<file path="src/rtl/data_memory_ctrl.sv">
// ---------------------------------------------------------------------------
// data_memory_ctrl
//
// Single-port data memory with a programmable access latency, sitting in
// front of a processor that stalls its whole pipeline while DataDone is low.
//
// A request is taken only when the controller is idle. Writes commit to the
// array on the accept edge. Reads return data either on the accept edge
// (WAIT_CYCLES = 0) or on the edge that leaves the WAIT state. Addresses at
// or above MEM_DEPTH are flagged with a one-cycle AddrErr pulse. Such a write
// is dropped and such a read returns zero; the latency is the same as for a
// normal access.
//
// Parameters
//   WORD_SIZE   : data and address width in bits
//   MEM_DEPTH   : number of words (power of two, <= 2**WORD_SIZE)
//   WAIT_CYCLES : stall cycles added per access (0..15)
//
// Ports
//   Clock     in   sole clock, rising edge
//   Reset     in   synchronous, active-high
//   DataAddr  in   word address of the request
//   DataOut   in   write data from the processor
//   ReadData  in   read request
//   WriteData in   write request (wins over ReadData)
//   DataIn    out  registered read data to the processor
//   DataDone  out  1 = idle / access complete, 0 = processor must stall
//   AddrErr   out  one-cycle pulse after accepting an out-of-range access
// ---------------------------------------------------------------------------
module data_memory_ctrl #(
    parameter int WORD_SIZE   = 16,
    parameter int MEM_DEPTH   = 256,
    parameter int WAIT_CYCLES = 2
) (
    input  logic                 Clock,
    input  logic                 Reset,
    input  logic [WORD_SIZE-1:0] DataAddr,
    input  logic [WORD_SIZE-1:0] DataOut,
    input  logic                 ReadData,
    input  logic                 WriteData,
    output logic [WORD_SIZE-1:0] DataIn,
    output logic                 DataDone,
    output logic                 AddrErr
);

    localparam int AW = (MEM_DEPTH > 1) ? $clog2(MEM_DEPTH) : 1;

    // The depth is widened by one bit so that MEM_DEPTH == 2**WORD_SIZE still
    // compares correctly against a full-width address.
    localparam logic [WORD_SIZE:0] DEPTH_EXT = (WORD_SIZE + 1)'(MEM_DEPTH);

    // The counter starts at W-1, so DataDone stays low for exactly W cycles.
    localparam logic [3:0] CNT_LOAD =
        (WAIT_CYCLES > 0) ? 4'(WAIT_CYCLES - 1) : 4'd0;

    typedef enum logic {
        S_IDLE = 1'b0,
        S_WAIT = 1'b1
    } state_t;

    state_t               state;
    logic [3:0]           cnt;
    logic [AW-1:0]        lat_index;   // address captured at accept
    logic                 lat_read;    // accepted access is a read
    logic                 lat_ok;      // captured address was in range

    logic [WORD_SIZE-1:0] mem [MEM_DEPTH];

    logic                 in_range;
    logic [AW-1:0]        index;
    logic                 accept;
    logic                 do_write;

    assign in_range = {1'b0, DataAddr} < DEPTH_EXT;
    assign index    = DataAddr[AW-1:0];

    // Reset wins over any request seen in the same cycle. Inputs are
    // ignored in WAIT because the stalled processor keeps driving the next
    // instruction's request.
    assign accept   = (state == S_IDLE) && (ReadData || WriteData) && !Reset;
    assign do_write = accept && WriteData && in_range;

    assign DataDone = (state == S_IDLE);

    // The array has no reset, so its contents survive Reset. Write data is
    // captured directly into the array on the accept edge. Because of this,
    // no separate copy of it is kept, and a request issued in the next cycle
    // already sees the new value.
    always_ff @(posedge Clock) begin
        if (do_write) begin
            mem[index] <= DataOut;
        end
    end

    always_ff @(posedge Clock) begin
        if (Reset) begin
            state     <= S_IDLE;
            cnt       <= 4'd0;
            DataIn    <= '0;
            AddrErr   <= 1'b0;
            lat_index <= '0;
            lat_read  <= 1'b0;
            lat_ok    <= 1'b0;
        end else begin
            AddrErr <= accept && !in_range;

            case (state)
                S_IDLE: begin
                    if (accept) begin
                        lat_index <= index;
                        lat_read  <= !WriteData;
                        lat_ok    <= in_range;
                        if (WAIT_CYCLES == 0) begin
                            // No latency: the read completes on the accept edge.
                            if (!WriteData) begin
                                DataIn <= in_range ? mem[index] : '0;
                            end
                        end else begin
                            state <= S_WAIT;
                            cnt   <= CNT_LOAD;
                        end
                    end
                end

                S_WAIT: begin
                    if (cnt == 4'd0) begin
                        state <= S_IDLE;
                        // DataIn is valid in the first DataDone=1 cycle.
                        if (lat_read) begin
                            DataIn <= lat_ok ? mem[lat_index] : '0;
                        end
                    end else begin
                        cnt <= cnt - 4'd1;
                    end
                end

                default: state <= S_IDLE;
            endcase
        end
    end

endmodule

</file>
<file path="config.mk">
export PLATFORM = asap7
export DESIGN_NAME = data_memory_ctrl
export DESIGN_NICKNAME = d
export VERILOG_FILES = /design/src/rtl/data_memory_ctrl.sv
export SDC_FILE = /design/constraint.sdc
export NUM_CORES = 2
export LEC_CHECK = 0
export BUFFER_PORTS_ARGS = -buffer_cell BUFx2_ASAP7_75t_R
export CAP_MARGIN = 20
export CORE_ASPECT_RATIO = 1.2
export CORE_MARGIN = 1.2
export CORE_UTILIZATION = 31
export CORNER = TC
export CTS_BUF_LIST = BUFx8_ASAP7_75t_R BUFx16f_ASAP7_75t_R
export DETAILED_ROUTE_END_ITERATION = 7
export PLACE_DENSITY = 0.54
export SYNTH_ARGS = -nofsm -noshare
export SYNTH_HDL_FRONTEND = slang
export SYNTH_SLANG_ARGS = --single-unit
</file>
<file path="constraint.sdc">
# times in ps, capacitances in fF
create_clock -name Clock -period 500 [get_ports Clock]
set_input_delay 125 -clock Clock [delete_from_list [all_inputs] [get_ports Clock]]
set_output_delay 125 -clock Clock [all_outputs]
set_load 5 [all_outputs]
</file>
# [Word-level counts from Yosys, hierarchy flattened]
# Memories as Yosys holds them, arrays and structs flattened. A register that Yosys moved wholly into a read port is not among the register bits.
# Cells that the tools add are included.
[totals] ff_bits=32 mem_bits_rw=4096 inputBits=36 out_inout_bits=18 elab_cells=37 n_memories=1
[op_classes] addsub=1 n_lt_le_gt_ge=1 n_eq_ne=2 mux=11 bitwise=1 reduce_logical=13
[mem_list] memory="mem" depth=256 word_bits=16 rd=1 rd_ports_with_merged_regs=1 write_ports=1 line="67" source="logic [WORD_SIZE-1:0] mem [MEM_DEPTH];"
[op_table] op="16-bit by 9-bit < comparator with 1-bit output (second input constant)" count=1
[op_table] op="16-bit 2-to-1 mux" count=1
[op_table] op="8-bit 2-to-1 mux" count=2
[op_table] op="4-bit 2-to-1 mux" count=2
[op_table] op="4-bit one-hot mux with 2 select lines" count=1
[op_table] op="1-bit logical AND" count=5
[op_table] op="4-bit zero test" count=1
[op_table] op="1-bit 2-to-1 mux" count=4
[op_table] op="2-bit AND reduction" count=2
[op_table] op="4-bit by 1-bit subtractor with 4-bit output (second input constant)" count=1
[op_table] op="1-bit zero test" count=3
[op_table] op="3-bit AND reduction" count=1
[op_table] op="2-bit by 1-bit inequality test with 1-bit output (second input constant)" count=1
[op_table] op="2-bit inequality test (second input constant)" count=1
[op_table] op="1-bit one-hot mux with 2 select lines" count=1
[op_table] op="1-bit logical OR" count=1
[op_table] op="1-bit NOT" count=1

# [Logic depth before layout (Yosys ltp)]
[depth] word_depth=7 ltp_mapped=13 depth_no_buf=8

# [Worst setup path before layout]
# Ideal clock, no wire load.
[synth_timing] kind="in2reg" startpoint="in DataAddr[15]" endpoint="mem mem[1][8]" setup_ps=18.0 arrival_time_ps=434.0 required_ps=482.0 slack_ps=48.1 cell_stages=10 path_buffers=3 cell_sequence="OR4x1 -> OR5x1 -> OR3x1 -> OR3x2 -> BUFx4f -> OR2x2 -> BUFx4f -> BUFx6f -> NAND2x1 -> OA21x2"
[synth_via] elab_chain_len=4
[synth_rtl] item="from (decl)" line="37" source="input logic [WORD_SIZE-1:0] DataAddr,"
[synth_rtl] item="16-bit by 9-bit < comparator with 1-bit output" line="74" source="assign in_range = {1'b0, DataAddr} < DEPTH_EXT;"
[synth_rtl] item="1-bit logical AND" line="81" source="assign do_write = accept && WriteData && in_range;"
[synth_rtl] item="1-bit 2-to-1 mux" line="90" source="if (do_write) begin"
[synth_rtl] item="1-bit 2-to-1 mux (implied by the code)" line="91" source="mem[index] <= DataOut;"
[synth_rtl] item="to (decl)" line="67"
# Every way passes these cells.

==> reports/metrics.yaml <==
clock_tree:
  ctsRootBufferMaster: "BUFx16f"
  clock-sinks: 4136
  clkLatencyLatePin_ps: 134
  tritoncts: "done"
  clock_transition_time_at_the_flip_flop_clock_pins_of_the_worst_setup_and_hold_paths_ps: 18
  cts-buffers-inserted: 222
  clock_tree.buffer_depth: 4
  htreeDepth: 4
route:
  route.layer.m2.wl_mm: 32.6
  routed_wire_length_per_instance_um: 3.69
  detailedRoute.firstIterationViolations: 3974
  vias: 198000
  dr_wl_m3_mm: 43.2
  viasPerCell: 8.71
  m4WireLength_mm: 6.44
  drt-pass1-iter-count: 4
  remaining_drc_errors: 0
  routed_antenna_nets: 0
  drt-total-wl_mm: 84.0
setup_path:
  worst_reg2reg_path_endpoint: "DataIn[0]"
  r2r_cells: 13
  critPathTopFamily: "compound AO/OA/AOI/OAI gates"
  worstSetupPathDepth: 13
  cp_max_fo: 41
  setup.worst_path.end_class: "flop"
  critical_path.startpoint_type: "flop"
  timing.critical_path.cells: "BUFx12f -> BUFx3 -> BUFx6f -> BUFx12f -> BUFx12f -> OR2x2 -> OA211x2 -> AOI211x1 -> OR4x1 -> AO32x2 -> AO21x2 -> AO32x1 -> OA211x2"
  criticalPathCategory: "flop to flop"
  critical_path.n_buffers_inverters: 5
  reg2reg_setup_slack_ps: -35
  required_ps: 618
  worst_path_largest_cell_delay_ps: 74
  timing.critical_path.slowest_stage_cell: "DFFHQNx3"
  worst_path_most_repeated_cell: "BUFx12f"
  timing.critical_path.arrival_ps: 652
  critPathCapture: "DataIn[0]"
floorplanning:
  initial_utilization_pct: 31.1
  fp-row-count: 386
  core_area_mm2: 0.00906
  boundaryPins: 54
  chipWidth_um: 89.4
  fp.dieArea_mm2: 0.00955
  fp.dieH_um: 107
pwr:
  cell_internal_pwr_uw: 14300
  total_switching_power_uw: 5060
  cellPowerDensity_mw_per_mm2: 6450
  power_switching_share_pct: 26.1
  power.share.clock_pct: 37.5
  power.sequential.fraction_pct: 50.4
  worst_ir_drop_vdd_mv: 4.68
  share_of_power_burned_in_combinational_logic_pct: 12.1
  leakage_power_of_the_design_uw: 3.39
final_layout:
  mostFrequentLayoutCell: "NAND2x1"
  mostFrequentLayoutCells: "NAND2x1 (5268), OA21x2 (4149), DFFHQNx1 (4130), OA211x2 (1213), BUFx3 (990)"
  multi_input_area_mm2: 0.00140
  filler_cells: 40400
  n_antenna_cell: 0
  areaGrowthSynthToFinish_pct: 6.93
  finalNetCount: 21300
  stdcell_area_mm2: 0.00301
  seqCellArea_mm2: 0.00121
  final_layout_size_suffix_gt1_share_pct: 42.7
synth:
  synthesized_netlist_net_count: 21300
  syn-instance-count: 21200
  synthDistinctLibCells: 42
  synth.yosys.warnings: 1
  synth_seq_area_share_pct: 42.8
  synth_seq_cells: 4136
  syn_avg_cell_area_um2: 0.133
  synth_area_mm2: 0.00282
grt:
  vias_in_the_first_global_route: 166000
  overflow_after_grt: 0
  gr_util_all_layers_pct: 10.0
  maximum_number_of_pins_on_one_net_before_global_route_repair: 88
  grt_first_pass_wirelength_mm: 115
sta:
  finalHoldViolCount: 0
  skew_ps: 21.3
  setup_viol_count_final: 16
  period_share_pct: 107
  timing.final.ws_setup_ps: -34.5
  max_freq_mhz: 1870
  worstMarginPinSlew_ps: 273
  maxSlewViolCount: 0
  final_critical_path_required_period_ps: 535
  slew_headroom_pct: 14.6
  rsz0062_at_grt: "yes"
  finalSetupTns_ps: -351
status:
  run_status: "finished, violations left"
  violations: "negative setup slack"
placement:
  globalplace.congestion: 0.590
  port_buffers: 53
  post-dp-hpwl_mm: 56.1
  dpl-instance-area_mm2: 0.00289
min_path:
  hp-class: "input pin to flop"
run:
  drv.max_cap_violation_count: 0
## power groups by stage
stage / clock network, µW / registers [µW] / logic (µW)
2_1_floorplan: 0 / 10100 / 1530
3_3_place_gp: 0 / 10100 / 2220
3_5_place_dp: 0 / 10100 / 2220
4_1_cts: 7320 / 9790 / 2300
5_1_grt: 7590 / 9750 / 2420
6_report: 7270 / 9780 / 2350
## synthesized netlist by cell type
cell type	number	area, µm²
AND2x2	537	47.0
AND2x4	1	0.146
AND3x1	37	3.24
AND4x1	4	0.408
AO211x2	1	0.233
AO21x1	716	62.6
AO221x1	61	8.89
AO222x2	16	2.80
AO22x1	2	0.262
AO32x1	69	8.05
AO33x2	94	13.7
AOI211x1	366	64.0
AOI21x1	11	1.28
AOI221x1	3	0.612
BUFx12f	6	1.57
BUFx2	1658	121
BUFx3	386	33.8
BUFx4f	18	2.10
BUFx6f	91	13.3
DFFHQNx1	4136	1210
INVx1	846	37.0
INVx2	1	0.0583
INVx4	1	0.0875
NAND2x1	5269	461
NAND2x2	2	0.292
NOR2x1	15	1.31
NOR2x2	1	0.146
NOR3x1	1	0.160
NOR3x2	1	0.292
OA211x2	1213	141
OA21x2	4149	423
OA221x2	25	5.83
OA222x2	2	0.350
OA22x2	18	2.62
OA33x2	146	21.3
OAI21x1	263	30.7
OAI22x1	23	3.35
OR2x2	617	54.0
OR3x1	246	21.5
OR3x2	1	0.102
OR4x1	185	18.9
OR5x1	4	0.467
## worst min path at each step
stage	depth (start not counted)	end	from
finish	2	flop	DataAddr[5]
global route	2	flop	DataAddr[5]
CTS	2	flop	DataAddr[5]
detailed placement	1	mem[54][12]	mem[54][12]
global placement	1	mem[54][12]	mem[54][12]
floorplan	1	DataIn[8]	DataIn[8]
## logic make-up after synthesis
kind of cell | share of synthesized area, %
simple gates | 21.6
flops | 42.8
compound gates | 28.1
buf+inv | 7.41
## registers in the layout, indices dropped and copies added, names as in the netlist, named ones only
signal,flops
mem,4096
DataIn,16
AddrErr,1
lat_read,1
state,1
lat_index,8
lat_ok,1
cnt,4
## routing by layer
layer / GRT usage [%] / part of all wire (%) / vias to the layer above
M2: 23.2 / 39 / 117000
M1: - / - / 71400
M7: 0 / 0 / -
M4: 1.62 / 7.7 / 705
M3: 22.0 / 51 / 9403
M6: 0 / 0.0012 / 0
M5: 1.39 / 2.1 / 4
## what timing repair did
| action | 4_1_cts | 5_1_grt |
|---|---|---|
| endpoints found under the hold margin | 4 | 0 |
| resized for setup | 197 | 100 |
| hold buffers | 6 | 0 |
| setup buffers | 61 | 41 |
| pin swaps | 58 | 52 |
| endpoints found under the setup margin | 16 | 16 |
| cloned | 16 | 19 |
## layout make-up
type	instances	area share, %
multi-input cells	14100	46.6
flip-flops and latches	4136	40.1
repair buffers	1909	7.70
clock buffers	286	2.79
well taps	1354	1.31
inverters	848	1.26
clock inverters	123	0.318
repair inverters	1	0.00387
## stage by stage
| stage | total power [µW] | util (%) | worst slack, ps | hold slack [ps] | instances |
|---|---|---|---|---|---|
| final | 19400 | 33.2 | -34.5 | 34.3 | 22800 |
| after global routing | 19800 | 33.2 | -31.5 | 22.1 | 22800 |
| after CTS | 19400 | 33.1 | -21.9 | 0.628 | 22700 |
| after detailed placement | 12300 | 31.9 | -43.9 | 53.8 | 22200 |
| after global placement | 12300 | 31.9 | -47.1 | 52.3 | 22200 |
| after floorplan | 11600 | - | 48.1 | 50.4 | 21200 |
(Power assumes the default switching activity.)
